The PDK used here is IHP SG13G2 with a modified .lib file: the timing, capacitance and power values were changed, while the .lef, .gds and wire RC files are unchanged. All results below are for the modified .lib, and differ from what the original PDK gives.

--- config.mk ---
export PLATFORM = ihp-sg13g2
export DESIGN_NAME = serial_adder_seq
export DESIGN_NICKNAME = d
export VERILOG_FILES = /design/src/rtl/serial_adder_seq.sv
export SDC_FILE = /design/constraint.sdc
export NUM_CORES = 1
export LEC_CHECK = 0
export ABC_CLOCK_PERIOD_IN_PS = 1700
export BUFFER_PORTS_ARGS = -buffer_cell sg13g2_buf_2
export CAP_MARGIN = 0
export CORE_UTILIZATION = 25
export CTS_CLUSTER_DIAMETER = 60
export CTS_CLUSTER_SIZE = 8
export DETAILED_ROUTE_END_ITERATION = 7
export GPL_TIMING_DRIVEN = 0
export LIB_FILES = /design/modified/sg13g2_stdcell_typ_1p20V_25C.lib
export PLACE_DENSITY = 0.51
export SLEW_MARGIN = 0
export SYNTH_ARGS = -nofsm -noshare
export SYNTH_HDL_FRONTEND = slang
export SYNTH_SLANG_ARGS = --single-unit
--- constraint.sdc ---
create_clock -name clk -period 1.7 [get_ports clk]
set_clock_uncertainty 0.15 [all_clocks]
set_input_delay 0 -clock clk [delete_from_list [all_inputs] [get_ports clk]]
set_output_delay 0 -clock clk [all_outputs]
set_load 0.005 [all_outputs]
--- src/rtl/serial_adder_seq.sv ---
// serial_adder_seq: bit-serial adder sequencer.
// Operands arrive on a valid/ready handshake. They are added LSB-first, one
// bit per clock, through a full-adder slice made of two half-adder cells and
// a carry flip-flop. The result is held on a valid/ready output handshake.

// Single half-adder cell: sum = a ^ b, carry = a & b.
module half_adder_cell (
  input  logic a,
  input  logic b,
  output logic s,
  output logic c
);
  assign s = a ^ b;
  assign c = a & b;
endmodule

module serial_adder_seq #(
  parameter int WIDTH = 8
) (
  input  logic             clk,
  input  logic             rst,
  input  logic             in_valid,
  output logic             in_ready,
  input  logic [WIDTH-1:0] a,
  input  logic [WIDTH-1:0] b,
  input  logic             cin,
  output logic             out_valid,
  input  logic             out_ready,
  output logic [WIDTH-1:0] sum,
  output logic             cout,
  output logic             busy
);

  // The counter only has to hold 0..WIDTH-1.
  localparam int CW = $clog2(WIDTH);
  localparam logic [CW-1:0] LAST_BIT = CW'(WIDTH - 1);

  typedef enum logic [1:0] {
    IDLE = 2'd0,
    RUN  = 2'd1,
    DONE = 2'd2
  } state_t;

  state_t           state_reg;
  logic [WIDTH-1:0] a_sh_reg;
  logic [WIDTH-1:0] b_sh_reg;
  logic [WIDTH-1:0] acc_reg;
  logic [CW-1:0]    cnt_reg;
  logic             carry_reg;
  logic [WIDTH-1:0] sum_reg;
  logic             cout_reg;

  // Full-adder slice: two half adders plus the carry flip-flop.
  logic x_bit;
  logic g_bit;
  logic s_bit;
  logic p_bit;
  logic carry_next;
  logic [WIDTH-1:0] acc_next;

  half_adder_cell u_ha_first (
    .a (a_sh_reg[0]),
    .b (b_sh_reg[0]),
    .s (x_bit),
    .c (g_bit)
  );

  half_adder_cell u_ha_second (
    .a (x_bit),
    .b (carry_reg),
    .s (s_bit),
    .c (p_bit)
  );

  assign carry_next = g_bit | p_bit;
  // New sum bit enters at the MSB; after WIDTH shifts bit 0 lands at index 0.
  assign acc_next   = {s_bit, acc_reg[WIDTH-1:1]};

  // Sequencer: accept operands, shift one bit per cycle, hold result.
  always_ff @(posedge clk) begin
    if (rst) begin
      state_reg <= IDLE;
      a_sh_reg  <= '0;
      b_sh_reg  <= '0;
      acc_reg   <= '0;
      cnt_reg   <= '0;
      carry_reg <= 1'b0;
      sum_reg   <= '0;
      cout_reg  <= 1'b0;
    end else begin
      case (state_reg)
        IDLE: begin
          // in_ready is high in IDLE whenever reset is low.
          if (in_valid) begin
            a_sh_reg  <= a;
            b_sh_reg  <= b;
            carry_reg <= cin;
            acc_reg   <= '0;
            cnt_reg   <= '0;
            state_reg <= RUN;
          end
        end
        RUN: begin
          acc_reg   <= acc_next;
          carry_reg <= carry_next;
          a_sh_reg  <= a_sh_reg >> 1;
          b_sh_reg  <= b_sh_reg >> 1;
          cnt_reg   <= cnt_reg + CW'(1);
          if (cnt_reg == LAST_BIT) begin
            sum_reg   <= acc_next;
            cout_reg  <= carry_next;
            state_reg <= DONE;
          end
        end
        DONE: begin
          if (out_ready) begin
            state_reg <= IDLE;
          end
        end
        default: state_reg <= IDLE;
      endcase
    end
  end

  assign in_ready  = (state_reg == IDLE) && !rst;
  assign out_valid = (state_reg == DONE);
  assign busy      = (state_reg != IDLE);
  assign sum       = sum_reg;
  assign cout      = cout_reg;

endmodule

--- ihp-sg13g2_excerpts/config.mk ---
# From ihp-sg13g2/config.mk (excerpt)
# The design's config.mk overrides what is set with ?=.
export DONT_USE_CELLS += \
sg13g2_lgcp_1 \
sg13g2_sighold \
sg13g2_slgcp_1 \
sg13g2_dfrbp_2
export IO_PLACER_V ?= Metal2
export IO_PLACER_H ?= Metal3
export CORE_MARGIN ?= 17.5
export PLACE_DENSITY ?= 0.65
export MIN_ROUTING_LAYER    ?= Metal2
export MAX_ROUTING_LAYER    ?= Metal5
--- ihp-sg13g2_excerpts/tech.lef ---
# From ihp-sg13g2/lef/sg13g2_tech.lef (excerpt)
LAYER Metal2
  TYPE ROUTING ;
  DIRECTION VERTICAL ;
  PITCH 0.48 ;
  WIDTH 0.20 ;
END Metal2
LAYER Metal3
  TYPE ROUTING ;
  DIRECTION HORIZONTAL ;
  PITCH 0.42 ;
  WIDTH 0.20 ;
END Metal3
LAYER Metal4
  TYPE ROUTING ;
  DIRECTION VERTICAL ;
  PITCH 0.48 ;
  WIDTH 0.20 ;
END Metal4
LAYER Metal5
  TYPE ROUTING ;
  DIRECTION HORIZONTAL ;
  PITCH 0.42 ;
  WIDTH 0.20 ;
END Metal5
# From ihp-sg13g2/lef/sg13g2_stdcell.lef (excerpt)
SITE CoreSite
  CLASS CORE ;
  SIZE 0.48 BY 3.78 ;
END CoreSite
--- ihp-sg13g2_excerpts/setRC.tcl ---
# From ihp-sg13g2/setRC.tcl (excerpt)
# kohm/um and pF/um, for estimates until the routed wires are extracted.
set_layer_rc -layer Metal2 -resistance 2.53519E-03 -capacitance 1.69121E-04
set_layer_rc -layer Metal3 -resistance 1.54329E-03 -capacitance 1.82832E-04
set_layer_rc -layer Metal4 -resistance 6.31424E-04 -capacitance 1.66454E-04
set_layer_rc -layer Metal5 -resistance 6.84051E-04 -capacitance 8.57431E-05
set_wire_rc -signal -resistance 2.07259E-03 -capacitance 1.73072E-04
set_wire_rc -clock -resistance 2.48603E-03 -capacitance 1.44812E-04
--- ihp-sg13g2_excerpts/modified/cells.lib ---
/* modified .lib (not the original values) */
/* Excerpt of the modified library that the flow read. Cells: for some kinds of gate, the type with
   the most instances after synthesis (run 1). Some cells of the worst setup path after synthesis
   (run 1) are included. Some of that path's arcs have their delay table, with only the index points
   near the path's slews and loads. Further tables are examples, with their first few index points
   only. Other cells, attributes and tables are omitted. */
/* /design/modified/sg13g2_stdcell_typ_1p20V_25C.lib (modified) */
library (sg13g2_stdcell_typ_1p20V_25C) {
  delay_model : table_lookup;
  capacitive_load_unit (1,pf);
  leakage_power_unit : "1pW";
  time_unit : "1ns";
  voltage_unit : "1V";
  input_threshold_pct_fall : 50;
  input_threshold_pct_rise : 50;
  nom_voltage : 1.2;
  output_threshold_pct_fall : 50;
  output_threshold_pct_rise : 50;
  slew_lower_threshold_pct_fall : 20;
  slew_lower_threshold_pct_rise : 20;
  slew_upper_threshold_pct_fall : 80;
  slew_upper_threshold_pct_rise : 80;
  power_lut_template (POWER_7x7ds1) {
    variable_1 : input_transition_time;
    variable_2 : total_output_net_capacitance;
  }
  lu_table_template (TIMING_DELAY_7x7ds1) {
    variable_1 : input_net_transition;
    variable_2 : total_output_net_capacitance;
  }
  power_lut_template (passive_POWER_7x1ds1) {
    variable_1 : input_transition_time;
  }
  cell (sg13g2_a21oi_1) {
    area : 9.072;
    cell_leakage_power : 76.6996;
    pin (Y) {
      direction : "output";
      function : "!((A1*A2)+B1)";
      max_capacitance : 0.3;
      timing () {
        related_pin : "A1";
        timing_sense : negative_unate;
        timing_type : combinational;
        cell_rise (TIMING_DELAY_7x7ds1) {
          index_1 ("0.0186, 0.0966, 0.174");
          index_2 ("0.001, 0.0234");
          values ( \
            "0.0548849, 0.209083", \
            "0.0849979, 0.24706", \
            "0.101482, 0.278989" \
          );
        }
      }
    }
    pin (A1) {
      direction : "input";
      capacitance : 0.00295364;
      rise_capacitance : 0.0029262;
      fall_capacitance : 0.00298108;
    }
    pin (A2) {
      direction : "input";
      capacitance : 0.0029885;
      rise_capacitance : 0.0030339;
      fall_capacitance : 0.0029431;
    }
    pin (B1) {
      direction : "input";
      capacitance : 0.00282072;
      rise_capacitance : 0.00288982;
      fall_capacitance : 0.00275163;
    }
  }
  cell (sg13g2_buf_1) {
    area : 7.2576;
    cell_leakage_power : 92.6663;
    pin (X) {
      direction : "output";
      function : "A";
      max_capacitance : 0.3;
      timing () {
        related_pin : "A";
        timing_sense : positive_unate;
        timing_type : combinational;
        cell_rise (TIMING_DELAY_7x7ds1) {
          index_1 ("0.0186, 0.0966, 0.174");
          index_2 ("0.001, 0.0234, 0.039");
          values ( \
            "0.0427428, 0.0991709, 0.136646", \
            "0.0713579, 0.128336, 0.165872", \
            "0.0892577, 0.14687, 0.184335" \
          );
        }
      }
    }
    pin (A) {
      direction : "input";
      capacitance : 0.0026708;
      rise_capacitance : 0.00270542;
      fall_capacitance : 0.00263618;
    }
  }
  cell (sg13g2_dfrbpq_1) {
    area : 48.9888;
    cell_leakage_power : 484.99;
    pin (Q) {
      direction : "output";
      function : "IQ";
      max_capacitance : 0.3;
      timing () {
        related_pin : "CLK";
        timing_sense : non_unate;
        timing_type : rising_edge;
        cell_rise (TIMING_DELAY_7x7ds1) {
          index_1 ("0.0186, 0.0966, 0.174");
          index_2 ("0.0234, 0.039, 0.0648");
          values ( \
            "0.261436, 0.312549, 0.397356", \
            "0.306448, 0.357698, 0.442082", \
            "0.336595, 0.387832, 0.472203" \
          );
        }
      }
    }
    pin (CLK) {
      direction : "input";
      capacitance : 0.00243732;
      rise_capacitance : 0.00261303;
      fall_capacitance : 0.00223232;
      internal_power () {
        rise_power (passive_POWER_7x1ds1) {
          index_1 ("0.0186, 0.0966, 0.174");
          values ( \
            "0.00784323, 0.00756895, 0.0075877" \
          );
        }
      }
    }
    pin (D) {
      direction : "input";
      capacitance : 0.00124927;
      rise_capacitance : 0.00124039;
      fall_capacitance : 0.00125815;
    }
    pin (RESET_B) {
      direction : "input";
      capacitance : 0.00447626;
      rise_capacitance : 0.004485;
      fall_capacitance : 0.00446897;
    }
    ff (IQ,IQN) {
      clear : "RESET_B'";
      clocked_on : "CLK";
      next_state : "D";
    }
  }
  cell (sg13g2_inv_1) {
    area : 5.4432;
    cell_leakage_power : 77.4939;
    pin (Y) {
      direction : "output";
      function : "!(A)";
      max_capacitance : 0.3;
      timing () {
        related_pin : "A";
        timing_sense : negative_unate;
        timing_type : combinational;
        cell_rise (TIMING_DELAY_7x7ds1) {
          index_1 ("0.0186, 0.0966");
          index_2 ("0.001, 0.0234");
          values ( \
            "0.0273511, 0.112913", \
            "0.0529784, 0.169414" \
          );
        }
      }
    }
    pin (A) {
      direction : "input";
      capacitance : 0.00232263;
      rise_capacitance : 0.00236455;
      fall_capacitance : 0.00228073;
    }
  }
  cell (sg13g2_mux2_1) {
    area : 18.144;
    cell_leakage_power : 278.363;
    pin (X) {
      direction : "output";
      function : "(!S*A0)+(S*A1)";
      max_capacitance : 0.3;
      timing () {
        related_pin : "A0";
        timing_sense : positive_unate;
        timing_type : combinational;
        cell_rise (TIMING_DELAY_7x7ds1) {
          index_1 ("0.0186, 0.0966");
          index_2 ("0.001, 0.0234, 0.039");
          values ( \
            "0.101869, 0.192928, 0.250164", \
            "0.147661, 0.239148, 0.296509" \
          );
        }
      }
      internal_power () {
        related_pin : "S";
        rise_power (POWER_7x7ds1) {
          index_1 ("0.0186, 0.0966, 0.174");
          index_2 ("0.001, 0.0234");
          values ( \
            "0.00644451, 0.00671473", \
            "0.00637966, 0.00663618", \
            "0.0063575, 0.00656376" \
          );
        }
      }
    }
    pin (A0) {
      direction : "input";
      capacitance : 0.00250249;
      rise_capacitance : 0.00254071;
      fall_capacitance : 0.00246427;
    }
    pin (A1) {
      direction : "input";
      capacitance : 0.00259615;
      rise_capacitance : 0.00263421;
      fall_capacitance : 0.00255809;
    }
    pin (S) {
      direction : "input";
      capacitance : 0.00454528;
      rise_capacitance : 0.00458693;
      fall_capacitance : 0.00450363;
    }
  }
  cell (sg13g2_nand2_1) {
    area : 7.2576;
    cell_leakage_power : 53.6221;
    pin (Y) {
      direction : "output";
      function : "!(A*B)";
      max_capacitance : 0.3;
    }
    pin (A) {
      direction : "input";
      capacitance : 0.00328996;
      rise_capacitance : 0.00333751;
      fall_capacitance : 0.00324241;
    }
    pin (B) {
      direction : "input";
      capacitance : 0.00339506;
      rise_capacitance : 0.00352947;
      fall_capacitance : 0.00326063;
    }
  }
  cell (sg13g2_nand4_1) {
    area : 10.8864;
    pin (Y) {
      direction : "output";
      function : "!(A*B*C*D)";
      max_capacitance : 0.3;
      timing () {
        related_pin : "C";
        timing_sense : negative_unate;
        timing_type : combinational;
        cell_fall (TIMING_DELAY_7x7ds1) {
          index_1 ("0.0966, 0.174");
          index_2 ("0.001, 0.0234");
          values ( \
            "0.134195, 0.367491", \
            "0.157137, 0.400858" \
          );
        }
      }
    }
    pin (A) {
      direction : "input";
      capacitance : 0.00327297;
      rise_capacitance : 0.00330882;
      fall_capacitance : 0.00323712;
    }
    pin (B) {
      direction : "input";
      capacitance : 0.00343179;
      rise_capacitance : 0.00354196;
      fall_capacitance : 0.00332161;
    }
    pin (C) {
      direction : "input";
      capacitance : 0.00345314;
      rise_capacitance : 0.0035778;
      fall_capacitance : 0.00332848;
    }
    pin (D) {
      direction : "input";
      capacitance : 0.00341925;
      rise_capacitance : 0.00355825;
      fall_capacitance : 0.00328026;
    }
  }
  cell (sg13g2_nor2_1) {
    area : 7.2576;
    cell_leakage_power : 108.63;
    pin (Y) {
      direction : "output";
      function : "!(A+B)";
      max_capacitance : 0.3;
      internal_power () {
        related_pin : "B";
        rise_power (POWER_7x7ds1) {
          index_1 ("0.0186, 0.0966");
          index_2 ("0.001, 0.0234, 0.039");
          values ( \
            "0.00145998, 0.00173305, 0.00173469", \
            "0.00140546, 0.0015675, 0.00159072" \
          );
        }
      }
    }
    pin (A) {
      direction : "input";
      capacitance : 0.00328393;
      rise_capacitance : 0.00325315;
      fall_capacitance : 0.00331471;
    }
    pin (B) {
      direction : "input";
      capacitance : 0.00315258;
      rise_capacitance : 0.00323219;
      fall_capacitance : 0.00307297;
    }
  }
  cell (sg13g2_nor2_2) {
    area : 10.8864;
    pin (Y) {
      direction : "output";
      function : "!(A+B)";
      max_capacitance : 0.3;
      timing () {
        related_pin : "B";
        timing_sense : negative_unate;
        timing_type : combinational;
        cell_fall (TIMING_DELAY_7x7ds1) {
          index_1 ("0.174, 0.3294");
          index_2 ("0.001, 0.0234");
          values ( \
            "0.064128, 0.14898", \
            "0.079963, 0.198467" \
          );
        }
      }
    }
    pin (A) {
      direction : "input";
      capacitance : 0.00626759;
      rise_capacitance : 0.00621821;
      fall_capacitance : 0.00631696;
    }
    pin (B) {
      direction : "input";
      capacitance : 0.00605267;
      rise_capacitance : 0.00621121;
      fall_capacitance : 0.00589411;
    }
  }
  cell (sg13g2_nor3_2) {
    area : 16.3296;
    pin (Y) {
      direction : "output";
      function : "!(A+B+C)";
      max_capacitance : 0.6;
      timing () {
        related_pin : "B";
        timing_sense : negative_unate;
        timing_type : combinational;
        cell_rise (TIMING_DELAY_7x7ds1) {
          index_1 ("0.0186, 0.0966");
          index_2 ("0.001, 0.0468, 0.078");
          values ( \
            "0.0854007, 0.355601, 0.536771", \
            "0.117802, 0.394004, 0.57589" \
          );
        }
      }
    }
    pin (A) {
      direction : "input";
      capacitance : 0.00622047;
      rise_capacitance : 0.00614942;
      fall_capacitance : 0.00629151;
    }
    pin (B) {
      direction : "input";
      capacitance : 0.00621194;
      rise_capacitance : 0.00621016;
      fall_capacitance : 0.00621372;
    }
    pin (C) {
      direction : "input";
      capacitance : 0.0060176;
      rise_capacitance : 0.0062026;
      fall_capacitance : 0.00583258;
    }
  }
  cell (sg13g2_o21ai_1) {
    area : 9.072;
    cell_leakage_power : 78.5168;
    pin (Y) {
      direction : "output";
      function : "!((A1+A2)*B1)";
      max_capacitance : 0.3;
      timing () {
        related_pin : "A1";
        timing_sense : negative_unate;
        timing_type : combinational;
        cell_rise (TIMING_DELAY_7x7ds1) {
          index_1 ("0.0186, 0.0966, 0.174");
          index_2 ("0.001, 0.0234");
          values ( \
            "0.0594889, 0.199028", \
            "0.08486, 0.227868", \
            "0.101357, 0.252551" \
          );
        }
      }
    }
    pin (A1) {
      direction : "input";
      capacitance : 0.00384357;
      rise_capacitance : 0.00394917;
      fall_capacitance : 0.00373797;
    }
    pin (A2) {
      direction : "input";
      capacitance : 0.00380828;
      rise_capacitance : 0.0040214;
      fall_capacitance : 0.00359517;
    }
    pin (B1) {
      direction : "input";
      capacitance : 0.00365898;
      rise_capacitance : 0.00376157;
      fall_capacitance : 0.00355639;
    }
  }
  cell (sg13g2_or2_2) {
    area : 10.8864;
    cell_leakage_power : 186.612;
    pin (X) {
      direction : "output";
      function : "(A+B)";
      max_capacitance : 0.6;
      timing () {
        related_pin : "A";
        timing_sense : positive_unate;
        timing_type : combinational;
        cell_rise (TIMING_DELAY_7x7ds1) {
          index_1 ("0.0186, 0.0966");
          index_2 ("0.001, 0.0468");
          values ( \
            "0.0699063, 0.145096", \
            "0.113528, 0.189525" \
          );
        }
      }
    }
    pin (A) {
      direction : "input";
      capacitance : 0.00275082;
      rise_capacitance : 0.00273769;
      fall_capacitance : 0.00276396;
    }
    pin (B) {
      direction : "input";
      capacitance : 0.00255767;
      rise_capacitance : 0.00261635;
      fall_capacitance : 0.00249897;
    }
  }
  cell (sg13g2_tiehi) {
    area : 7.2576;
    cell_leakage_power : 37.743;
    pin (L_HI) {
      direction : "output";
      function : "1";
    }
  }
  cell (sg13g2_xnor2_1) {
    area : 14.5152;
    cell_leakage_power : 126.599;
    pin (Y) {
      direction : "output";
      function : "!(A^B)";
      max_capacitance : 0.3;
      timing () {
        related_pin : "A";
        timing_sense : non_unate;
        timing_type : combinational;
        cell_rise (TIMING_DELAY_7x7ds1) {
          index_1 ("0.0186, 0.0966");
          index_2 ("0.001, 0.0234");
          values ( \
            "0.0766985, 0.262845", \
            "0.115532, 0.308202" \
          );
        }
      }
    }
    pin (A) {
      direction : "input";
      capacitance : 0.00567801;
      rise_capacitance : 0.00571153;
      fall_capacitance : 0.00564449;
    }
    pin (B) {
      direction : "input";
      capacitance : 0.00513919;
      rise_capacitance : 0.00516071;
      fall_capacitance : 0.00511768;
    }
  }
}
The following results are with the modified .lib, not the original.
==> The excerpt's cells in the synthesized netlist (run 1) <==
{ "synth_cells_by_type": {"columns": ["cell_type", "count", "total_area_um2"], "rows": [
  ["nor2_1", 49, 355.6],
  ["dfrbpq_1", 38, 1861.6],
  ["nand2_1", 18, 130.6],
  ["a21oi_1", 15, 136.1],
  ["mux2_1", 14, 254.0],
  ["buf_1", 9, 65.3],
  ["xnor2_1", 3, 43.5],
  ["nor2_2", 2, 21.8],
  ["or2_2", 2, 21.8],
  ["nor3_2", 1, 16.3],
  ["nand4_1", 1, 10.9],
  ["o21ai_1", 1, 9.1],
  ["tiehi", 1, 7.3],
  ["inv_1", 1, 5.4],
  ["types not in the excerpt (10)", 38, 382.5],
  ["total", 193, 3321.8]
]} }

==> Cell delays on the worst setup path before layout (run 1) <==
OpenSTA, ideal clock, no wires.
{ "synth_launch": {"path_type": "reg-to-reg", "launch_clock_arrival_ns": 0.0000} }
{ "synth_arcs": {"columns": ["cell_type", "pins", "edges", "input_transition_ns", "fanout", "output_load_pF", "arc_delay_ns"], "rows": [
  ["dfrbpq_1", "CLK to Q", "rise to rise", 0.0000, 9, 0.0309, 0.2754],
  ["nand4_1", "C to Y", "rise to fall", 0.1573, 3, 0.0107, 0.2565],
  ["nor2_2", "B to Y", "fall to rise", 0.2042, 9, 0.0344, 0.2740],
  ["nor2_2", "B to Y", "rise to fall", 0.2416, 1, 0.0062, 0.0942],
  ["nor3_2", "B to Y", "fall to rise", 0.0705, 1, 0.0012, 0.1084]
]} }
{ "synth_capture": {"t_arrival_ns": 1.0083, "t_required_ns": 1.3951, "slack_ns": 0.3867} }

The following results are with the modified .lib, not the original.
==> flow_summary.json, run 1 <==
{
  "clk_pin_slew_ns": 0.04,
  "max_freq_ghz": 0.636,
  "final_area_sq_um": 4210,
  "maxCapViolCount": 0,
  "fill_cells": 897,
  "path_max_fanout": 8,
  "multiInputGateArea_sq_um": 1370,
  "syn_avg_cell_area_sq_um": 17.2,
  "maxSlewViolCount": 0,
  "core_sq_um": 13000,
  "synth_top_area_cell": "dfrbpq_1",
  "gp_congestion": 0.464,
  "yosys.area_share.simple_pct": 24.4,
  "first_global_vias": 1648,
  "muxShareOfSynthArea_pct": 7.65,
  "powerDensity_nw_per_um2": 321,
  "clock_path_buffers": 2,
  "rsz0062_at_grt": "no",
  "synthesis.instances": 193,
  "r2r-end": "cout",
  "h-tree-depth": 3,
  "netlist_top_cells_count": "49 x nor2_1, 38 x dfrbpq_1, 18 x nand2_1",
  "switching_power_uw": 300,
  "initial_utilization_pct": 25.5,
  "ys_seq_area_share_pct": 56.0,
  "clk_latency_ns": 0.20,
  "clkSinkCount": 38,
  "crit_end": "cout",
  "ys.flop_type": "dfrbpq_1",
  "p_leak_nw": 379,
  "io_pins": 33,
  "timing.slew.headroom_pct": 90.0,
  "cts_tree": "built",
  "finalSetupViolCount": 0,
  "drive_gt1_share_pct": 18.2,
  "via_per_inst": 5.29,
  "grt_overflow": 0,
  "seqCellArea_sq_um": 1860,
  "fin_nets": 312,
  "dp_cells": 274,
  "synth_compound_area_share_pct": 7.75,
  "combPwrFrac_pct": 9.5,
  "wire_per_inst_um": 22.2,
  "numCtsBuffers": 9,
  "crit_path_top_delay_cell": "nand4_1",
  "drtAntennaViolNets": 0,
  "r2r_slack_ns": 0.13,
  "synth_top_area_share_pct": 56.0,
  "yosys-top-cells-area": "dfrbpq_1 56%, nor2_1 11%, mux2_1 7.6%, a21oi_1 4.1%, nor3_1 4.1%",
  "yosysWarnings": 1,
  "r2r_cells": 7,
  "nWellTaps": 0,
  "synth_comb_area_leader": "simple AND/OR/NAND/NOR gates",
  "ys_types": 24,
  "die_height_um": 150,
  "tightest_slew_ns": 0.252,
  "critPathTopFamily": "simple AND/OR/NAND/NOR gates",
  "final_hold_viol_count": 0,
  "peakVddDrop_uv": 3520,
  "fanout_violations": 0,
  "root_buffer": "buf_4",
  "hold_start": "in_valid",
  "die_w_um": 150,
  "synth_seq_cells": 38,
  "cp.buffers_inverters": 3,
  "fin_cells": 291,
  "worst_path_largest_cell_delay_ns": 0.26,
  "arrival_ns": 1.47,
  "antenna_found_initial": 0,
  "die_area_sq_um": 22600,
  "area_growth_pct": 26.7,
  "grt_pass1_wl_um": 10100,
  "r2r-start": "state_reg[0]",
  "crit_cells": 7,
  "synthXorXnorAreaFrac_pct": 1.31,
  "vias": 1540,
  "synth.most_common_cell": "nor2_1",
  "crit_path_frequent_cell": "buf_2",
  "gr-usage-all-layers_pct": 4.11,
  "cp_cell_sequence": "buf_2 -> nand4_1 -> or2_2 -> buf_2 -> buf_1 -> nor2_1 -> nor3_2",
  "clkPwrFrac_pct": 23.4,
  "portBuffers": 31,
  "min_period_ns": 1.57,
  "grt_max_degree": 9,
  "critPathLaunch": "state_reg[0]",
  "place_hpwl_um": 4920,
  "placed_area_sq_um": 3970,
  "diodes": 0,
  "dr.pass1.iters": 4,
  "pwr-share-seq_pct": 67.1,
  "post-route-period-util_pct": 92.5,
  "drc": 0,
  "row_count": 30,
  "first_iter_violations": 56,
  "status": "completed",
  "switching_share_pct": 22.2,
  "required_ns": 1.60,
  "path_class": "register to register",
  "hp-class": "input pin to register",
  "fin_tns_setup_ns": 0,
  "synthesis.area_sq_um": 3320,
  "cp-start-kind": "register",
  "p_int_mw": 1.05,
  "endpoint_kind": "register",
  "wirelength_um": 6450
}
==> worst register-to-register path: cells and delay by family, from the launching register on <==
kind	cells	stage delay [ns]
flops	1	0.24
simple gates	4	0.68
buf+inv	3	0.35
==> how the worst min path moves through the flow <==
stage,slack (ns),endpoint,cells after the start
after floorplan,0.02,state_reg[1],2
after global placement,0.1,state_reg[1],3
after detailed placement,0.04,cnt_reg[0],2
after CTS,0.006,b_sh_reg[3],4
after global routing,0.02,carry_reg,5
final,0.008,b_sh_reg[7],5
==> through the flow <==
| stage | hold WS [ns] | power, mW | utilization, % | worst slack [ns] |
|---|---|---|---|---|
| global route | 0.0156 | 1.42 | 32.4 | 0.00822 |
| floorplan | 0.0228 | 0.991 | - | 0.387 |
| detailed placement | 0.0420 | 1.04 | 30.5 | 0.0539 |
| finish | 0.00845 | 1.35 | 32.4 | 0.127 |
| global placement | 0.0996 | 1.03 | 29.8 | 0.113 |
| CTS | 0.00605 | 1.36 | 32.2 | 0.0399 |
==> cell families after synthesis <==
group | count (synthesis)
other | 1
flip-flops | 38
multiplexers | 14
buffers and inverters | 12
AO/OA/AOI/OAI | 26
XOR/XNOR | 3
AND/OR/NAND/NOR | 99
==> power groups by stage <==
stage	registers, mW	clock network (mW)	logic [mW]
finish	0.906	0.315	0.128
global route	0.909	0.360	0.147
CTS	0.906	0.327	0.128
detailed placement	0.915	0	0.122
global placement	0.916	0	0.114
floorplan	0.911	0	0.0803
==> cell type report <==
| cell class | count | share of cell area [%] |
|---|---|---|
| plain buffers | 11 | 1.98 |
| tie cells | 38 | 6.55 |
| flip-flops and latches | 38 | 44.2 |
| clock buffers | 11 | 3.45 |
| multi-input cells | 142 | 32.5 |
| inverters | 1 | 0.129 |
| repair buffers | 50 | 11.2 |
==> routing by layer <==
layer,track usage [%],routed length (um)
Metal5,0,0
Metal4,0,37
Metal3,6.91,3090
Metal2,9.82,3320
==> what timing repair did <==
| action | 4_1_cts | 5_1_grt |
|---|---|---|
| resized for setup | 0 | 4 |
| hold buffers | 5 | 0 |
| endpoints found under the setup margin | 0 | 20 |
| hold endpoints to repair | 8 | 0 |
| setup buffers | 0 | 1 |
==> cell usage in the layout, fill, tap and decap left out, drive strengths merged, types with 6 or more instances in the layout <==
| cell | synthesis | final |
|---|---|---|
| tiehi | 1 | 38 |
| nand2b | 6 | 6 |
| nor3 | 16 | 16 |
| nor2 | 51 | 51 |
| mux2 | 14 | 14 |
| nand2 | 18 | 18 |
| a22oi | 9 | 9 |
| a21oi | 15 | 15 |
| buf | 11 | 67 |
| dfrbpq | 38 | 38 |
No activity file was read; power rests on OpenSTA's default activity.
==> inputs of run 2 (changes only) <==
--- a/config.mk
+++ b/config.mk
@@ -5,7 +5,7 @@
 export SDC_FILE = /design/constraint.sdc
 export NUM_CORES = 1
 export LEC_CHECK = 0
-export ABC_CLOCK_PERIOD_IN_PS = 1700
+export ABC_CLOCK_PERIOD_IN_PS = 2000
 export BUFFER_PORTS_ARGS = -buffer_cell sg13g2_buf_2
 export CAP_MARGIN = 0
 export CORE_UTILIZATION = 25
==> constraint.sdc (replaced) <==
create_clock -name clk -period 2 [get_ports clk]
set_clock_uncertainty 0.15 [all_clocks]
set_input_delay 0 -clock clk [delete_from_list [all_inputs] [get_ports clk]]
set_output_delay 0 -clock clk [all_outputs]
set_load 0.005 [all_outputs]
The following results are with the modified .lib, not the original.
==> run 2 against run 1 <==
Effect of this change: non-clock buffer count decreased by 1; sequential share of layout area increased by 0.17 points; via count unchanged; combinational power decreased by 16%.
==> flow_summary.json, run 2 (same netlist as run 1, synthesis figures left out) <==
{
  "combPwrFrac_pct": 9.4,
  "numCtsBuffers": 9,
  "tightest_slew_ns": 0.289,
  "final_cell_mix": "49 x nor2_1, 38 x dfrbpq_1, 38 x tiehi",
  "seqCellArea_sq_um": 1860,
  "cp_cell_sequence": "buf_1 -> nor2_1 -> or2_1 -> buf_1 -> buf_1 -> buf_1 -> nor2_1 -> nor3_1",
  "area_growth_pct": 26.2,
  "dp_slack_ns": 0.354,
  "nWellTaps": 0,
  "clock_path_buffers": 2,
  "antenna_found_initial": 0,
  "rsz0062_at_grt": "no",
  "setup_ws_ns": 0.373,
  "cts_setup_buffers": 0,
  "fanout_violations": 0,
  "maxSlewViolCount": 0,
  "grt_max_degree": 9,
  "clkPwrFrac_pct": 23.3,
  "h-tree-depth": 3,
  "switching_share_pct": 22.1,
  "gr-usage-all-layers_pct": 4.11,
  "powerDensity_nw_per_um2": 273,
  "clk_latency_ns": 0.20,
  "clkSinkCount": 38,
  "die_w_um": 150,
  "vias": 1540,
  "pwr-share-seq_pct": 67.2,
  "finalSetupViolCount": 0,
  "drc": 0,
  "die_area_sq_um": 22600,
  "diodes": 0,
  "initial_utilization_pct": 25.5,
  "wire_per_inst_um": 22.2,
  "layout_commonest_cell": "nor2_1",
  "fill_cells": 898,
  "metal3_length_um": 3050,
  "first_global_vias": 1648,
  "maxCapViolCount": 0,
  "highest_layer": "Metal5",
  "final_hold_viol_count": 0,
  "wirelength_um": 6440,
  "row_count": 30,
  "required_ns": 1.88,
  "fin_tns_setup_ns": 0,
  "path_max_fanout": 8,
  "wl_metal2_um": 3330,
  "gp_congestion": 0.464,
  "p_int_uw": 892,
  "peakVddDrop_uv": 3180,
  "post-route-period-util_pct": 81.4,
  "drive_gt1_share_pct": 16.9,
  "dr.pass1.iters": 4,
  "first_iter_violations": 63,
  "wl_metal4_um": 42,
  "fin_nets": 311,
  "clk_pin_slew_ns": 0.03,
  "grt_pass1_wl_um": 10100,
  "crit_path_top_delay_cell": "dfrbpq_1",
  "max_freq_ghz": 0.615,
  "path_class": "register to register",
  "multiInputGateArea_sq_um": 1360,
  "worst_path_largest_cell_delay_ns": 0.23,
  "hp-class": "input pin to register",
  "min_period_ns": 1.63,
  "p_leak_nw": 379,
  "portBuffers": 31,
  "core_sq_um": 13000,
  "crit_path_frequent_cell": "buf_1",
  "timing.slew.headroom_pct": 88.5,
  "root_buffer": "buf_4",
  "arrival_ns": 1.51,
  "place_hpwl_um": 4920,
  "grt_overflow": 0,
  "switching_power_uw": 254,
  "drtAntennaViolNets": 0,
  "die_height_um": 150,
  "via_per_inst": 5.31,
  "cts_tree": "built",
  "io_pins": 33,
  "cp-start-kind": "register",
  "endpoint_kind": "register",
  "status": "completed"
}
## run 2: cell types whose count changed in the layout (fill, tap and decap cells not counted)
cell    delta
buf_1      +2
nor2_2     -1
nor2_1     +1
buf_2      -3
## run 2: path summary, 6_finish.rpt
path	start	to	slack (ns)	cells past startpoint
max reg2reg	state_reg[0]	a_sh_reg[1]	0.37	8
max	state_reg[0]	a_sh_reg[1]	0.37	8
min reg2reg	sum[1]	sum[1]	0.21	2
min	b[3]	b_sh_reg[3]	0.01	4
## run 2: area by class of cell
class                           count  share of cell area, %
Inverter                            1                  0.130
Clock buffer                       11                   3.46
Sequential cell                    38                   44.4
Multi-Input combinational cell    142                   32.5
Tie cell                           38                   6.58
Buffer                             11                   1.99
Timing Repair Buffer               49                   10.9
## run 2: repair_timing
item	in CTS	in global routing
hold endpoints to repair	8	0
resized for setup	0	0
hold buffers	5	0
## run 2: power groups by stage
stage / combinational, mW / clock (mW) / sequential [mW]
4_1_cts: 0.108 / 0.278 / 0.770
6_report: 0.108 / 0.267 / 0.770
3_5_place_dp: 0.104 / 0 / 0.778
3_3_place_gp: 0.0966 / 0 / 0.779
5_1_grt: 0.124 / 0.306 / 0.772
2_1_floorplan: 0.0683 / 0 / 0.774
## run 2: layer usage
metal   GRT usage, %  vias up
Metal1             -      838
Metal2          9.82      687
Metal3          6.91       12
Metal4             0        3
Metal5             0        -
## run 2: critical path: cells and delay by family (launching register included)
kind,cells,cell delay [ns]
flip-flops,1,0.23
AND/OR/NAND/NOR,4,0.48
buffers and inverters,4,0.61
## run 2: per-stage QoR
step	utilization, %	hold slack (ns)	total power, mW	cells	cell area, sq um
after CTS	32.2	0.00605	1.16	290	4190
after floorplan	-	0.0228	0.843	230	3590
after detailed placement	30.5	0.0420	0.881	274	3970
final	32.2	0.0125	1.15	290	4190
after global placement	29.8	0.0996	0.875	261	3870
after global routing	32.2	0.0220	1.20	290	4190
==> inputs of run 3 (changes only) <==
--- a/config.mk
+++ b/config.mk
@@ -5,7 +5,7 @@
 export SDC_FILE = /design/constraint.sdc
 export NUM_CORES = 1
 export LEC_CHECK = 0
-export ABC_CLOCK_PERIOD_IN_PS = 2000
+export ABC_CLOCK_PERIOD_IN_PS = 1350
 export BUFFER_PORTS_ARGS = -buffer_cell sg13g2_buf_2
 export CAP_MARGIN = 0
 export CORE_UTILIZATION = 25
@@ -14,7 +14,7 @@
 export DETAILED_ROUTE_END_ITERATION = 7
 export GPL_TIMING_DRIVEN = 0
 export LIB_FILES = /design/modified/sg13g2_stdcell_typ_1p20V_25C.lib
-export PLACE_DENSITY = 0.51
+export PLACE_DENSITY = 0.52
 export SLEW_MARGIN = 0
 export SYNTH_ARGS = -nofsm -noshare
 export SYNTH_HDL_FRONTEND = slang
==> constraint.sdc (replaced) <==
create_clock -name clk -period 1.35 [get_ports clk]
set_clock_uncertainty 0.15 [all_clocks]
set_input_delay 0 -clock clk [delete_from_list [all_inputs] [get_ports clk]]
set_output_delay 0 -clock clk [all_outputs]
set_load 0.005 [all_outputs]
The following results are with the modified .lib, not the original.
==> run 3 against run 2 <==
Effect of this change: register-to-register slack worse by 0.32 ns; via count is 1.9% lower; sequential share of layout area decreased by 1.3 points; clock power increased by 46%; hold slack is essentially flat; critical path depth is 1 lower; flip-flop and latch count did not move; final cell count is 1.7% higher; core utilization up 1.1 points; first-iteration DRC count increased by 33%; critical path type unchanged; largest power group unchanged; highest routed layer is now Metal4.
==> flow_summary.json, run 3 (same netlist as run 1, synthesis figures left out) <==
{
  "status": "completed",
  "die_w_um": 150,
  "clk_pin_slew_ns": 0.04,
  "vias": 1511,
  "grt_max_degree": 9,
  "root_buffer": "buf_4",
  "max_freq_ghz": 0.769,
  "crit_path_top_delay_cell": "dfrbpq_2",
  "grt_pass1_wl_um": 10500,
  "timing.slew.headroom_pct": 91.6,
  "gr-usage-all-layers_pct": 4.29,
  "utilization_pct": 33.3,
  "hp-class": "input pin to register",
  "powerDensity_nw_per_um2": 393,
  "critPathLaunch": "state_reg[0]",
  "fin_tns_setup_ns": 0,
  "row_count": 30,
  "initial_utilization_pct": 25.5,
  "drc": 0,
  "area_growth_pct": 30.4,
  "final_cell_mix": "46 x nor2_1, 38 x tiehi, 37 x buf_2",
  "clock_path_buffers": 2,
  "final_area_sq_um": 4330,
  "h-tree-depth": 3,
  "p_leak_nw": 377,
  "diodes": 0,
  "crit_path_frequent_cell": "buf_8",
  "cp-start-kind": "register",
  "arrival_ns": 1.19,
  "placed_area_sq_um": 3970,
  "cts_tree": "built",
  "via_per_inst": 5.12,
  "wirelength_um": 6550,
  "wire_per_inst_um": 22.2,
  "antenna_found_initial": 0,
  "first_iter_violations": 84,
  "dr.pass1.iters": 4,
  "clkSinkCount": 38,
  "finalSetupViolCount": 0,
  "grt_overflow": 0,
  "gp_congestion": 0.470,
  "clk_latency_ns": 0.20,
  "post-route-period-util_pct": 96.3,
  "layout_commonest_cell": "nor2_1",
  "hold_start": "b[3]",
  "maxSlewViolCount": 0,
  "portBuffers": 31,
  "final_hold_viol_count": 0,
  "maxCapViolCount": 0,
  "rsz0062_at_grt": "yes",
  "required_ns": 1.24,
  "core_sq_um": 13000,
  "worst_path_largest_cell_delay_ns": 0.24,
  "tightest_slew_ns": 0.210,
  "r2r-start": "state_reg[0]",
  "die_height_um": 150,
  "fin_nets": 316,
  "path_max_fanout": 8,
  "drtAntennaViolNets": 0,
  "numCtsBuffers": 9,
  "cp_cell_sequence": "buf_8 -> nand4_1 -> buf_2 -> nor2_2 -> buf_8 -> nand2_1 -> a21oi_1",
  "drive_gt1_share_pct": 23.1,
  "nWellTaps": 0,
  "first_global_vias": 1676,
  "min_period_ns": 1.30,
  "endpoint_kind": "register",
  "power_mw": 1.70,
  "fanout_violations": 0,
  "io_pins": 33,
  "place_hpwl_um": 4960,
  "peakVddDrop_uv": 3120,
  "die_area_sq_um": 22600,
  "path_class": "register to register"
}
-- run 3: cell types whose count changed in the layout (fill, tap and decap cells not counted), sizes merged --
cell	delta
buf	+5
-- run 3: timing repair --
action / in CTS / in global routing
endpoints found under the setup margin: 34 / 28
gates resized for setup: 13 / 14
endpoints found under the hold margin: 7 / 0
setup buffers: 4 / 2
hold buffers: 5 / 0
pin swaps: 3 / 5
-- run 3: layout make-up --
class / count / area, sq um
clock buffers: 11 / 145
fillers: 875 / 8680
tie cells: 38 / 276
multi-input cells: 142 / 1390
repair buffers: 55 / 568
plain buffers: 10 / 78.0
flip-flops and latches: 38 / 1870
inverters: 1 / 5.44
-- run 3: report_power, final --
part	internal [mW]	switching [mW]	total [mW]
Sequential	1.12	0.0193	1.14
Combinational	0.0651	0.105	0.170
Clock	0.141	0.249	0.390
Total	1.33	0.373	1.70
-- run 3: worst paths after layout --
check,end,slack [ns],depth (start not counted)
setup / recovery,sum[5],0.05,7
hold / removal,b_sh_reg[3],0.01,4
setup reg to reg,sum[5],0.05,7
hold reg to reg,sum[7],0.21,2
-- run 3: layer usage --
metal	track usage, %	up-vias	routed length, um
Metal1	-	846	-
Metal2	10.7	655	3560
Metal3	6.83	10	2890
Metal4	0.0614	0	99
Metal5	0	-	0
-- run 3: critical path, delay by kind of cell, from the launching register on --
family / cells / cell delay (ns)
simple gates: 3 / 0.37
buf+inv: 3 / 0.30
flops: 1 / 0.24
compound gates: 1 / 0.09
-- run 3: metrics by stage --
step           hold slack [ns]  instances  worst slack, ns
6_report                0.0126        295           0.0501
5_1_grt                0.00499        295          -0.0245
4_1_cts                0.00404        293          0.00409
3_5_place_dp            0.0435        274           -0.274
3_3_place_gp            0.0976        261           -0.209
2_1_floorplan           0.0228        230           0.0367
